===== config.mk =====
export PLATFORM = asap7
export DESIGN_NAME = conv_batch_ctrl
export DESIGN_NICKNAME = d
export VERILOG_FILES = /design/src/rtl/conv_batch_ctrl.sv
export SDC_FILE = /design/constraint.sdc
export NUM_CORES = 1
export LEC_CHECK = 0
export ABC_CLOCK_PERIOD_IN_PS = 500
export BUFFER_PORTS_ARGS = -buffer_cell BUFx2_ASAP7_75t_R
export CORE_ASPECT_RATIO = 2
export CORE_UTILIZATION = 25
export CORNER = TC
export CTS_CLUSTER_DIAMETER = 8
export DETAILED_ROUTE_END_ITERATION = 8
export HOLD_SLACK_MARGIN = 2.0
export PLACE_DENSITY = 0.51
export SYNTH_ARGS = -nofsm -noshare
export SYNTH_HDL_FRONTEND = slang
export SYNTH_SLANG_ARGS = --single-unit
export TNS_END_PERCENT = 1

===== constraint.sdc =====
# times in ps, capacitances in fF
create_clock -name clk -period 500 [get_ports clk]
set_input_delay 25 -clock clk [delete_from_list [all_inputs] [get_ports clk]]
set_output_delay 25 -clock clk [all_outputs]
set_load 1 [all_outputs]

===== src/rtl/conv_batch_ctrl.sv =====
// Batch float16->int16 conversion controller: reads operand pairs from byte memory, runs the external converter, writes results back.
// Latency: 5 cycles per element when the converter acks in its first request cycle, plus 1 DONE cycle per batch.
// Backpressure: stalls in CONV until cv_ack, or gives up after ACK_TIMEOUT cycles; start is ignored while busy.
module conv_batch_ctrl #(
  parameter int ACK_TIMEOUT = 64
) (
  input  logic        clk,
  input  logic        reset,
  input  logic        start,
  input  logic [7:0]  src_base,
  input  logic [7:0]  dst_base,
  input  logic [5:0]  count,
  output logic        busy,
  output logic        done,
  output logic        err,
  output logic [5:0]  sat_cnt,
  output logic [7:0]  dm_addr,
  output logic        dm_wr_en,
  output logic [7:0]  dm_din,
  input  logic [7:0]  dm_dout,
  output logic        cv_req,
  output logic [15:0] cv_operand,
  input  logic        cv_ack,
  input  logic [15:0] cv_result
);

  // Timeout counter runs 0..ACK_TIMEOUT-1 while in CONV.
  localparam int TMO_W = (ACK_TIMEOUT < 2) ? 1 : $clog2(ACK_TIMEOUT);
  localparam logic [TMO_W-1:0] TMO_LAST = TMO_W'(ACK_TIMEOUT - 1);

  typedef enum logic [2:0] {
    IDLE  = 3'd0,
    RD_LO = 3'd1,
    RD_HI = 3'd2,
    CONV  = 3'd3,
    WR_LO = 3'd4,
    WR_HI = 3'd5,
    DONE  = 3'd6
  } state_t;

  state_t           r_state;
  logic [7:0]       r_src;
  logic [7:0]       r_dst;
  logic [5:0]       r_cnt;
  logic [5:0]       r_i;
  logic [TMO_W-1:0] r_tmo;
  logic [15:0]      r_operand;
  logic [15:0]      r_result;
  logic             r_busy;
  logic             r_done;
  logic             r_err;
  logic [5:0]       r_sat_cnt;
  logic [7:0]       r_dm_addr;
  logic             r_dm_wr_en;
  logic             r_cv_req;

  logic [5:0]       w_i_nxt;
  logic [7:0]       w_src_addr;
  logic [7:0]       w_src_nxt;
  logic [7:0]       w_dst_addr;
  logic             w_tmo_hit;
  logic [15:0]      w_cap;
  logic             w_sat_hit;

  // Element addresses; all byte arithmetic wraps modulo 256 on purpose.
  assign w_i_nxt    = r_i + 6'd1;
  assign w_src_addr = r_src + {1'b0, r_i, 1'b0};
  assign w_src_nxt  = r_src + {1'b0, w_i_nxt, 1'b0};
  assign w_dst_addr = r_dst + {1'b0, r_i, 1'b0};

  // Value captured on leaving CONV: converter result, or the negative
  // saturation code when the converter never answered.
  assign w_tmo_hit  = (r_tmo == TMO_LAST);
  assign w_cap      = cv_ack ? cv_result : 16'h8000;
  assign w_sat_hit  = (w_cap == 16'h7FFF) || (w_cap == 16'h8000);

  // Batch sequencer; every control output is registered on the transition into the state that needs it.
  always_ff @(posedge clk) begin
    if (reset) begin
      r_state    <= IDLE;
      r_src      <= 8'd0;
      r_dst      <= 8'd0;
      r_cnt      <= 6'd0;
      r_i        <= 6'd0;
      r_tmo      <= '0;
      r_operand  <= 16'd0;
      r_result   <= 16'd0;
      r_busy     <= 1'b0;
      r_done     <= 1'b0;
      r_err      <= 1'b0;
      r_sat_cnt  <= 6'd0;
      r_dm_addr  <= 8'd0;
      r_dm_wr_en <= 1'b0;
      r_cv_req   <= 1'b0;
    end else begin
      case (r_state)
        IDLE: begin
          r_done <= 1'b0;
          if (start) begin
            r_src     <= src_base;
            r_dst     <= dst_base;
            r_cnt     <= count;
            r_i       <= 6'd0;
            r_err     <= 1'b0;
            r_sat_cnt <= 6'd0;
            r_dm_addr <= src_base;
            r_busy    <= 1'b1;
            r_state   <= RD_LO;
          end
        end

        RD_LO: begin
          // An empty batch passes through RD_LO once and finishes without touching memory.
          if (r_cnt == 6'd0) begin
            r_done  <= 1'b1;
            r_state <= DONE;
          end else begin
            r_operand[7:0] <= dm_dout;
            r_dm_addr      <= w_src_addr + 8'd1;
            r_state        <= RD_HI;
          end
        end

        RD_HI: begin
          r_operand[15:8] <= dm_dout;
          r_tmo           <= '0;
          r_cv_req        <= 1'b1;
          r_state         <= CONV;
        end

        CONV: begin
          if (cv_ack || w_tmo_hit) begin
            r_result   <= w_cap;
            r_cv_req   <= 1'b0;
            r_dm_addr  <= w_dst_addr;
            r_dm_wr_en <= 1'b1;
            r_state    <= WR_LO;
            if (!cv_ack) begin
              r_err <= 1'b1;
            end
            if (w_sat_hit && (r_sat_cnt != 6'd63)) begin
              r_sat_cnt <= r_sat_cnt + 6'd1;
            end
          end else begin
            r_tmo <= r_tmo + 1'b1;
          end
        end

        WR_LO: begin
          r_dm_addr <= w_dst_addr + 8'd1;
          r_state   <= WR_HI;
        end

        WR_HI: begin
          r_dm_wr_en <= 1'b0;
          r_i        <= w_i_nxt;
          if (w_i_nxt == r_cnt) begin
            r_done  <= 1'b1;
            r_state <= DONE;
          end else begin
            r_dm_addr <= w_src_nxt;
            r_state   <= RD_LO;
          end
        end

        DONE: begin
          r_done  <= 1'b0;
          r_busy  <= 1'b0;
          r_state <= IDLE;
        end

        default: begin
          r_done     <= 1'b0;
          r_busy     <= 1'b0;
          r_dm_wr_en <= 1'b0;
          r_cv_req   <= 1'b0;
          r_state    <= IDLE;
        end
      endcase
    end
  end

  assign busy       = r_busy;
  assign done       = r_done;
  assign err        = r_err;
  assign sat_cnt    = r_sat_cnt;
  assign dm_addr    = r_dm_addr;
  assign dm_wr_en   = r_dm_wr_en;
  assign cv_req     = r_cv_req;
  assign cv_operand = r_operand;
  // Write data follows the byte lane selected by the write state.
  assign dm_din     = (r_state == WR_HI) ? r_result[15:8] : r_result[7:0];

endmodule


-- Word-level counts from Yosys, hierarchy flattened
Index checks and enable logic that the tools add are counted.
- bits of input ports: 50
- memories: 0
- output and inout bits: 43
- logic and storage cells: 107
- ROM bits: 0
- bits in writable memories: 0
- bits in registers: 88
- latch bits: 0
- div/mod/pow operators: 0
- shift-type cells: 0
- bitwise gates (word level): 5
- multiplexer cells: 32
- add/subtract/negate cells: 8
- order comparisons: 0
- multiply operators: 0
- reduce and logical (&&, ||, !) cells: 26
- equal/unequal tests: 20
- operators with widths (operator ; count):
    8-bit two-way mux ; 5
    8-bit one-hot mux with 5 select lines ; 1
    6-bit one-hot mux with 2 select lines ; 3
    8-bit by 7-bit adder with 8-bit output ; 3
    6-bit two-way mux ; 4
    6-bit by 1-bit adder with 6-bit output (second input constant) ; 3
    2-bit != test (second input constant) ; 9
    3-bit one-hot mux with 6 select lines ; 1
    2-bit AND reduction ; 9
    8-bit by 1-bit adder with 8-bit output (second input constant) ; 2
    16-bit by 15-bit equality test with 1-bit output (second input constant) ; 1
    16-bit equality test (second input constant) ; 1
    16-bit two-way mux ; 1
    5-bit OR reduction ; 3
    3-bit two-way mux ; 4
    3-bit equality test (second input constant) ; 3
    1-bit two-way mux ; 8
    4-bit AND reduction ; 2
    3-bit by 2-bit equality test with 1-bit output (second input constant) ; 2
    6-bit equality test ; 1
    6-bit equality test (second input constant) ; 1
    6-bit logical NOT ; 1
    6-bit != test (second input constant) ; 1
    1-bit one-hot mux with 2 select lines ; 3
    other kinds (11) ; 19

-- Longest topological paths before layout
Gate-level depths: netlist of the first run.
- depth in word-level cells: 7
- mapped depth: 14
- depth with buffers taken out: 12

-- Worst setup path before layout of the first run
No wires, ideal clock.
- kind: register -> register
- start: register r_i[0]
- end: register r_dm_addr[7] (netlist: dm_addr[7])
- data arrival time: 412.4 ps
- data required time: 479.2 ps
- clock period less this slack: 433.2 ps
- cell stages (with the launch flop): 15
- slack: 66.8 ps
- path buffers: 2
- setup time: 20.8 ps
- cells stage by stage: DFFHQNx1 > BUFx3 > BUFx4f > NOR2x1 > XNOR2x2 > FAx1 > INVx1 > FAx1 > INVx1 > OA211x2 > AOI211x1 > AO21x1 > AO221x1 > AOI211x1 > AOI221x1
- word-level cells in the longest chain between the ends: 4
- elaborated cells between the ends (all ways): 13
- classes of those cells: 6 x add/sub; 2 x eq/ne; 4 x mux; 1 x reduce/logical
- ends and longest elaborated chain (element ; line ; RTL):
    start, declared ; 45 ; logic [5:0] r_i;
    start signal, assigned ; 156 ; r_i <= w_i_nxt;
    8-bit by 7-bit adder with 8-bit output or 6-bit by 1-bit adder with 6-bit output (tied branches) ; 67, 66 ;
    8-bit by 1-bit adder with 8-bit output, or another cell as far along ; 119 ; r_dm_addr <= w_src_addr + 8'd1;
    8-bit two-way mux, or another cell as far along ; 114 ; if (r_cnt == 6'd0) begin
    8-bit one-hot mux with 5 select lines or 5-bit AND reduction (tied branches) ; - ;
    end signal, assigned ; 106 ; r_dm_addr <= src_base;
    end signal, assigned ; 119 ;
    end signal, assigned ; 135 ; r_dm_addr <= w_dst_addr;
    end, declared ; 53 ; logic [7:0] r_dm_addr;
Parallel ways exist; a longest one is shown, timed or not. The select of a mux whose other input is x is not followed.
A chain may end at the register's enable or synchronous reset.

-- Final worst setup path of the first run
- start: register r_state[2]
- end: output dm_din[0]
- word-level cells in the longest chain between the ends: 2
- ends and longest elaborated chain (element ; line ; RTL):
    start, declared ; 41 ; state_t r_state;
    start signal, assigned ; 80 ; r_state <= IDLE;
    start signal, assigned ; 108 ; r_state <= RD_LO;
    start signal, assigned ; 116 ; r_state <= DONE;
    3-bit equality test ; 192 ; assign dm_din = (r_state == WR_HI) ? r_result[15:8] : r_result[7:0];
    8-bit two-way mux ; 192 ;
    end, declared ; 19 ; output logic [7:0] dm_din,
No other way between the ends.

==> results.json, run 1 <==
{
  "cts_setup_buffers": 0,
  "hpwlAfterDp_um": 1568,
  "path_max_fanout": 16,
  "hp-class": "in -> reg",
  "ff2ff_path_depth": 13,
  "cpPeakStageDelay_ps": 92,
  "die_area_um2": 398.7,
  "timing.rr.start": "r_i[0]",
  "cp.required_ps": 475,
  "drt_iter0_drc": 105,
  "finalClockSkew_ps": 4.623,
  "synth_top_area_share_pct": 32.18,
  "crit_end": "dm_din[0]",
  "grt_pass1_wl_um": 3097,
  "period_share_pct": 85.60,
  "wl_per_cell_um": 2.226,
  "place_congestion": 0.5436,
  "yosys-top-cells-area": "DFFHQNx1 (32%), OA211x2 (9.2%), NAND2x1 (6.8%)",
  "synth_cell_type_count": 42,
  "holdPathStages": 2,
  "synthesis.nets": 694,
  "setup_viol": 0,
  "firstDrtPassIters": 4,
  "syn_inst": 639,
  "hold_viol": 0,
  "fp-row-count": 93,
  "io_pins": 93,
  "worst_path_max_delay_cell": "DFFHQNx1",
  "slew_viol_final": 0,
  "path_class": "reg -> out",
  "synth_top_area_cell": "DFFHQNx1",
  "postCtsHoldBufs": 24,
  "rsz0062_at_grt": "false",
  "path_buf_inv": 3,
  "status": "complete, no violations",
  "path_cells": "INVx1, AND3x1, BUFx3, NAND2x1, OA21x2, BUFx2",
  "num_vias": 6011,
  "critPathTopFamily": "buffers and inverters",
  "period_needed_ps": 428.0,
  "fp.dieW_um": 14.63,
  "fin_hold_ws_ps": 6.342,
  "grt-ovfl-total": 0,
  "drive_gt1_share_pct": 46.27,
  "synthFlopType": "DFFHQNx1",
  "cts_sinks": 88,
  "power.switching_w": 0.0001834,
  "grt_pass1_vias": 5864,
  "vias_per_cell": 6.512,
  "diodes": 0,
  "ys_ff_latch": 88,
  "grtUsageTotal_pct": 6.357,
  "ir_worst_vdd_mv": 1.443,
  "reg2reg_slack_ps": 76,
  "endpoint_kind": "output port",
  "core_um2": 315.9,
  "final_area_um2": 93.14,
  "synth-seq-area-share_pct": 32.18,
  "drt-total-wl_um": 2055,
  "avgSynthCellArea_um2": 0.1248,
  "synth_area_um2": 79.74,
  "seqPwrFrac_pct": 44.9,
  "place_area_um2": 89.30,
  "p_int_w": 0.0004029,
  "max_freq_ghz": 2.337,
  "crit_start": "r_state[2]",
  "clk_latency_ps": 57,
  "setup.worst_path.start_class": "flip-flop",
  "clock_path_buffers": 2,
  "cts-buffers-inserted": 9,
  "p_comb_share_pct": 29.7,
  "netSwitchingFraction_pct": 31.28,
  "ys_async_sr_fraction_pct": 0,
  "critPathArrivalTime_ps": 403,
  "static-leakage-power_nw": 83.22,
  "root_buffer": "BUFx8",
  "area_growth_pct": 16.80,
  "r2r_end": "dm_addr[7]",
  "htreeDepth": 3,
  "powerDensity_mw_per_mm2": 6295,
  "cts.repair.resized": 0,
  "initial_core_util_pct": 25.24,
  "clk_pin_slew_ps": 18,
  "cts_tree": "done",
  "clockPowerShare_pct": 25.4,
  "crit_cells": 6,
  "ys.warnings.count": 1,
  "maxCapViolCount": 0,
  "die_h_um": 27.26,
  "grt_max_degree": 77,
  "ant_nets": 0,
  "nFillCells": 1551,
  "nets": 787,
  "worst_pin_slew_ps": 280.5,
  "fin_setup_tns_ps": 0,
  "drc": 0,
  "port_buffers": 92,
  "slew_headroom_pct": 12.34
}
==> state kept, by name, summed over array words and instances (netlist names) <==
| name | count |
|---|---|
| err | 1 |
| sat_cnt | 6 |
| busy | 1 |
| cv_operand | 16 |
| dm_wr_en | 1 |
| dm_addr | 8 |
| r_state | 3 |
| r_tmo | 6 |
| r_dst | 8 |
| cv_req | 1 |
| r_result | 16 |
| done | 1 |
| r_cnt | 6 |
| r_i | 6 |
| r_src | 8 |
==> cells by family after synthesis <==
group / after synthesis / synth area share [%]
and+or+nand+nor: 198 / 22.75
DFF: 88 / 32.18
adders and majority gates: 11 / 2.267
AOI/OAI and AO/OA: 174 / 25.89
buffers and inverters: 130 / 9.270
xor gates and xnor gates: 38 / 7.643
==> metal layers <==
layer | wire length, um | vias to the layer above | GRT usage (%)
M3 | 1153 | 227 | 14.99
M2 | 701 | 3314 | 11.30
M7 | 0 | - | 0
M5 | 82 | 2 | 2.443
M1 | - | 2397 | -
M6 | 0 | 0 | 0
M4 | 118 | 71 | 1.824
==> area by class of cell <==
class	instances	area (um2)	share of cell area, %
Clock inverter	3	0.2187	0.2348
Multi-Input combinational cell	421	46.69	50.13
Timing Repair Buffer	128	9.564	10.27
Clock buffer	13	1.866	2.004
Tap cell	186	5.424	5.823
Sequential cell	88	25.66	27.55
Inverter	84	3.718	3.992
==> placed cells by master, fill, tap and decap left out, types with 4 or more instances in the layout <==
| master | synthesis | routed |
|---|---|---|
| AND2x2 | 29 | 29 |
| AND3x1 | 19 | 19 |
| AND4x1 | 8 | 8 |
| AND5x1 | 4 | 4 |
| AO21x1 | 22 | 22 |
| AO221x1 | 7 | 7 |
| AO222x2 | 5 | 5 |
| AO22x1 | 4 | 4 |
| AO32x1 | 17 | 17 |
| AOI211x1 | 4 | 4 |
| AOI21x1 | 11 | 11 |
| BUFx2 | 39 | 120 |
| BUFx3 | 2 | 11 |
| BUFx8 | 0 | 9 |
| DFFHQNx1 | 88 | 88 |
| FAx1 | 5 | 5 |
| INVx1 | 82 | 81 |
| MAJx2 | 6 | 6 |
| NAND2x1 | 62 | 62 |
| NOR2x1 | 17 | 17 |
| OA211x2 | 63 | 63 |
| OA21x2 | 25 | 25 |
| OAI21x1 | 6 | 6 |
| OR2x2 | 16 | 16 |
| OR3x1 | 27 | 27 |
| OR4x1 | 7 | 7 |
| XNOR2x2 | 27 | 27 |
| XOR2x2 | 11 | 11 |
==> power by group through the flow <==
stage	clock, W	combinational, W	sequential, W
after floorplan	0	0.000145	0.000263
after global placement	0	0.000172	0.000272
after detailed placement	0	0.000172	0.000271
after CTS	0.000152	0.000176	0.000264
after global routing	0.000159	0.000184	0.000265
final	0.000149	0.000174	0.000263
==> metrics by stage <==
step                std cells  power (W)  utilization (%)  setup WS [ps]
finish                    923  0.0005863            29.48          72.02
global route              923  0.0006074            29.48          57.69
CTS                       923  0.0005923            29.48          70.16
detailed placement        883  0.0004434            28.27          78.44
global placement          883  0.0004440            28.27          80.12
floorplan                 639  0.0004079                -          66.81
==> how the worst min path moves through the flow <==
stage                     endpoint  slack, ps   startpoint
finish                    r_src[0]          6  src_base[0]
global route              r_src[0]          3  src_base[0]
CTS                       r_src[0]          3  src_base[0]
detailed placement        r_tmo[5]         52     r_tmo[5]
global placement          r_tmo[5]         51     r_tmo[5]
floorplan           cv_operand[10]         44   dm_dout[2]
==> cell usage after synthesis (all sizes together) (18+ instances only) <==
cell	count
DFFHQN	88
INV	84
OA211	63
NAND2	62
BUF	46
AND2	29
OR3	27
XNOR2	27
OA21	25
AO21	22
AND3	21
NOR2	18
(Power assumes the default switching activity.)
==> inputs of run 2 (changes only) <==
HOLD_SLACK_MARGIN = 15.0   (was 2.0)
REMOVE_ABC_BUFFERS = 1   (was default)
==> run 2 against run 1 <==
Final area rose by 4.6%. Global-route usage decreased by 0.063 points. Worst setup slack got worse by 13 ps. Core utilization up 1.3 points. Final cell count increased by 4.6%. Non-clock buffer count up 42. Sequential power barely moved. Sequential share of layout area fell by 1.2 points. Register-to-register slack got worse by 16 ps. Clock power grew 17%. Count of clock-buffer cells in the layout is 4 lower. Largest cell class unchanged. Largest power group unchanged.
==> results.json, run 2 (synthesized netlist as in run 1, its figures left out) <==
{
  "diodes": 0,
  "worst_pin_slew_ps": 165.8,
  "m3_usage_pct": 14.14,
  "grt-busiest-layer": "M3",
  "power.switching_w": 0.0002078,
  "slew_headroom_pct": 48.19,
  "port_buffers": 92,
  "grt_pass1_wl_um": 3099,
  "die_area_um2": 398.7,
  "area_growth_pct": 22.14,
  "drt_iter0_drc": 123,
  "rsz0062_at_grt": "false",
  "powerDensity_mw_per_mm2": 6339,
  "pre_cts_slack_ps": 64.64,
  "nets": 829,
  "die_h_um": 27.26,
  "initial_core_util_pct": 25.24,
  "maxCapViolCount": 0,
  "timing.rr.start": "r_i[0]",
  "grt_util_m4_pct": 1.483,
  "period_share_pct": 88.10,
  "cp.required_ps": 544,
  "static-leakage-power_nw": 87.07,
  "place_area_um2": 89.51,
  "ir_worst_vdd_mv": 1.703,
  "crit_start": "r_i[0]",
  "seqPwrFrac_pct": 42.6,
  "fin_setup_tns_ps": 0,
  "drc": 0,
  "drive_gt1_share_pct": 49.17,
  "cts.repair.resized": 0,
  "final_util_pct": 30.83,
  "ant_nets": 0,
  "final_cell_mix": "BUFx2 (157), DFFHQNx1 (88), INVx1 (81)",
  "setup.worst_path.start_class": "flip-flop",
  "fp.dieW_um": 14.63,
  "slew_viol_final": 0,
  "setup_viol": 0,
  "gr-usage-m2_pct": 12.20,
  "htreeDepth": 3,
  "p_int_w": 0.0004094,
  "critPathArrivalTime_ps": 485,
  "fp-row-count": 93,
  "p_comb_share_pct": 29.0,
  "clk_pin_slew_ps": 21,
  "grtUsageTotal_pct": 6.294,
  "drt-total-wl_um": 2037,
  "min_from": "reset",
  "hpwlAfterDp_um": 1545,
  "ff2ff_path_depth": 12,
  "wl_per_cell_um": 2.111,
  "clock_path_buffers": 2,
  "num_vias": 6110,
  "holdPathStages": 3,
  "hp-class": "in -> reg",
  "endpoint_kind": "flip-flop",
  "status": "complete, no violations",
  "netSwitchingFraction_pct": 33.67,
  "path_class": "reg -> reg",
  "max_freq_ghz": 2.270,
  "grt-ovfl-total": 0,
  "vias_per_cell": 6.332,
  "period_needed_ps": 440.5,
  "hold_viol": 0,
  "grt_max_degree": 48,
  "cts_sinks": 88,
  "finalWorstSetupSlack_ps": 59.52,
  "clk_latency_ps": 59,
  "final_area_um2": 97.39,
  "path_max_fanout": 9,
  "core_um2": 315.9,
  "firstDrtPassIters": 4,
  "grt_pass1_vias": 5880,
  "cts_tree": "done",
  "cts-buffers-inserted": 9,
  "clockPowerShare_pct": 28.4,
  "root_buffer": "BUFx8",
  "io_pins": 93,
  "finalClockSkew_ps": 4.911,
  "place_congestion": 0.5500,
  "final_common_cell": "BUFx2"
}
run 2: path summary, 6_finish.rpt:
path | endpoint | slack [ps]
setup reg to reg | dm_addr[7] | 60
setup / recovery | dm_addr[7] | 60
hold reg to reg | r_tmo[5] | 52
hold / removal | r_i[4] | 19
run 2: timing repair:
item / in CTS / in global routing
hold buffers: 64 / 1
endpoints found under the hold margin: 54 / 1
setup buffers: 0 / 0
run 2: per-stage QoR:
stage                     hold WS [ps]  total power, W  cells
after floorplan                  19.71       0.0003976    593
after global placement           51.88       0.0004435    884
after detailed placement         52.58       0.0004437    884
after CTS                        15.15       0.0006230    964
after global routing             16.19       0.0006389    965
final                            18.94       0.0006174    965
run 2: power groups by stage:
| stage | clock, W | sequential, W | combinational, W |
|---|---|---|---|
| floorplan | 0 | 0.000269 | 0.000129 |
| CTS | 0.000179 | 0.000263 | 0.000181 |
| global placement | 0 | 0.000272 | 0.000171 |
| detailed placement | 0 | 0.000272 | 0.000172 |
| global route | 0.000185 | 0.000265 | 0.000189 |
| finish | 0.000175 | 0.000263 | 0.000179 |
run 2: metal layers:
layer | up-vias | wire length [um]
M1 | 2481 | -
M2 | 3345 | 747
M3 | 229 | 1101
M4 | 55 | 106
M5 | 0 | 81
M6 | 0 | 0
M7 | - | 0
run 2: final cells by class:
| type | instances | area, um2 |
|---|---|---|
| fillers | 1510 | 218.5 |
| multi-input cells | 421 | 46.69 |
| flip-flops and latches | 88 | 25.66 |
| repair buffers | 170 | 12.76 |
| well taps | 186 | 5.424 |
| inverters | 84 | 3.718 |
| clock buffers | 9 | 1.575 |
| clock inverters | 7 | 1.575 |
run 2: critical path: stages, from the launching register on:
cell and delay [ps]:
DFFHQNx1 87, BUFx3 45, NOR3x2 25, AND2x2 33
OR2x2 29, FAx1 32, INVx1 29, OA211x2 39
AOI211x1 20, AO21x1 21, AO221x1 26, AOI211x1 19
AOI221x1 19
==> inputs of run 3 (changes only) <==
MAX_ROUTING_LAYER = M5   (was default)
==> run 3 against run 2 <==
First-iteration DRC count rose by 33%. Combinational power barely moved. Final cell count rose by 0.10%. Core utilization barely moved. Highest routed layer unchanged. Sequential cell count did not move. Worst hold slack got worse by 2.3 ps. Count of clock-buffer cells in the layout did not move. Via count rose by 0.90%. Sequential share of layout area barely moved. Global-route usage rose by 2.0 points. Clock power barely moved. Sequential power barely moved.
==> results.json, run 3 (synthesized netlist as in run 1, its figures left out) <==
{
  "critPathArrivalTime_ps": 482,
  "drive_gt1_share_pct": 49.23,
  "core_um2": 315.9,
  "period_needed_ps": 439.1,
  "hold_viol": 0,
  "maxCapViolCount": 0,
  "ff2ff_path_depth": 12,
  "holdPathStages": 3,
  "fp.dieW_um": 14.63,
  "final_area_um2": 97.50,
  "wl_per_cell_um": 2.104,
  "finalClockSkew_ps": 5.530,
  "powerDensity_mw_per_mm2": 6323,
  "path_class": "reg -> reg",
  "grt_pass1_vias": 5844,
  "r2r_end": "dm_addr[7]",
  "port_buffers": 92,
  "hpwlAfterDp_um": 1540,
  "worst_path_max_delay_cell": "DFFHQNx1",
  "wl_m4_um": 108,
  "rsz0062_at_grt": "false",
  "slew_viol_final": 0,
  "grtUsageTotal_pct": 8.339,
  "area_growth_pct": 22.27,
  "fin_setup_tns_ps": 0,
  "die_area_um2": 398.7,
  "grt_max_degree": 48,
  "p_int_w": 0.0004091,
  "root_buffer": "BUFx8",
  "firstDrtPassIters": 4,
  "grt_pass1_wl_um": 3133,
  "setup.worst_path.start_class": "flip-flop",
  "slew_headroom_pct": 47.79,
  "multi_input_comb_area_um2": 46.69,
  "cts-buffers-inserted": 9,
  "path_max_fanout": 9,
  "endpoint_kind": "flip-flop",
  "wl_m3_um": 1105,
  "timing.rr.start": "r_i[0]",
  "die_h_um": 27.26,
  "drc": 0,
  "ant_nets": 0,
  "fin_hold_ws_ps": 16.60,
  "crit_path_frequent_cell": "AOI211x1",
  "clock_path_buffers": 2,
  "initial_core_util_pct": 25.24,
  "clk_latency_ps": 60,
  "final_common_cell": "BUFx2",
  "status": "complete, no violations",
  "hp-class": "in -> reg",
  "drt-total-wl_um": 2032,
  "hold_path_end": "r_src[4]",
  "period_share_pct": 87.82,
  "cpPeakStageDelay_ps": 87,
  "worst_pin_slew_ps": 167.1,
  "ir_worst_vdd_mv": 1.690,
  "nets": 830,
  "clockPowerShare_pct": 28.2,
  "nFillCells": 1532,
  "power.switching_w": 0.0002072,
  "vias_per_cell": 6.382,
  "clk_pin_slew_ps": 21,
  "p_comb_share_pct": 29.1,
  "finalWorstSetupSlack_ps": 60.90,
  "netSwitchingFraction_pct": 33.62,
  "final_cell_mix": "BUFx2 (158), DFFHQNx1 (88), INVx1 (81)",
  "wl_m2_um": 748,
  "static-leakage-power_nw": 87.09,
  "regArea_um2": 25.66,
  "cts.repair.resized": 0,
  "min_from": "src_base[4]",
  "num_vias": 6165,
  "cp.required_ps": 543,
  "route.top_layer_used": "M5",
  "place_area_um2": 89.51,
  "drt_iter0_drc": 163,
  "cts_tree": "done",
  "cts_sinks": 88,
  "io_pins": 93,
  "max_freq_ghz": 2.277,
  "seqPwrFrac_pct": 42.7,
  "fp-row-count": 93,
  "path_cells": "BUFx3, NOR3x2, AND2x2, OR2x2, FAx1, INVx1, OA211x2, AOI211x1, AO21x1, AO221x1, AOI211x1, AOI221x1",
  "grt-ovfl-total": 0,
  "setup_viol": 0,
  "htreeDepth": 3,
  "reg2reg_slack_ps": 61,
  "place_congestion": 0.5988,
  "pre_cts_slack_ps": 62.77,
  "diodes": 0
}
==> run 3: cell count changes in the layout (fill, tap and decap cells not counted), sizes merged <==
cell | previous run | this run
BUF | 179 | 180
==> run 3: power by group through the flow <==
stage | Combinational [W] | Clock, W | Sequential [W]
floorplan | 0.000129 | 0 | 0.000269
global placement | 0.000172 | 0 | 0.000272
detailed placement | 0.000172 | 0 | 0.000272
CTS | 0.000181 | 0.000178 | 0.000263
global route | 0.000190 | 0.000185 | 0.000265
finish | 0.000180 | 0.000174 | 0.000263
==> run 3: cell type report <==
cell class | count | area share [%]
timing repair buffer | 171 | 13.16
tap | 186 | 5.563
sequential | 88 | 26.32
clock buffer | 9 | 1.615
multi-input combinational | 421 | 47.88
inverter | 84 | 3.813
clock inverter | 7 | 1.645
==> run 3: per-layer routing <==
metal / vias up / track usage (%)
M4: 54 / 1.393
M5: 0 / 2.413
M7: - / -
M3: 261 / 14.34
M6: 0 / -
M1: 2483 / -
M2: 3367 / 12.73
==> run 3: worst max-delay path: cells and delay by family (launching register included) <==
kind	cells	cell delay (ps)
buf+inv	2	72
compound gates	6	143
fa+ha+maj	1	31
flops	1	87
simple gates	3	84
==> run 3: worst max path at each step <==
stage	start	end	slack (ps)	cells past startpoint
2_1_floorplan	r_i[0]	dm_addr[7]	48	12
3_3_place_gp	r_i[0]	dm_addr[6]	65	8
3_5_place_dp	r_i[0]	dm_addr[6]	63	8
4_1_cts	r_i[0]	dm_addr[7]	62	12
5_1_grt	r_i[0]	dm_addr[7]	41	12
6_report	r_i[0]	dm_addr[7]	61	12
==> run 3: timing repair <==
item,4_1_cts,5_1_grt
hold buffers,65,1
setup buffers,0,0
endpoints found under the hold margin,54,1
==> run 3: per-stage QoR <==
step / utilization (%) / power, W / instances
after floorplan: - / 0.0003976 / 593
after global placement: 28.33 / 0.0004439 / 884
after detailed placement: 28.33 / 0.0004438 / 884
after CTS: 30.84 / 0.0006228 / 965
after global routing: 30.86 / 0.0006392 / 966
final: 30.86 / 0.0006164 / 966
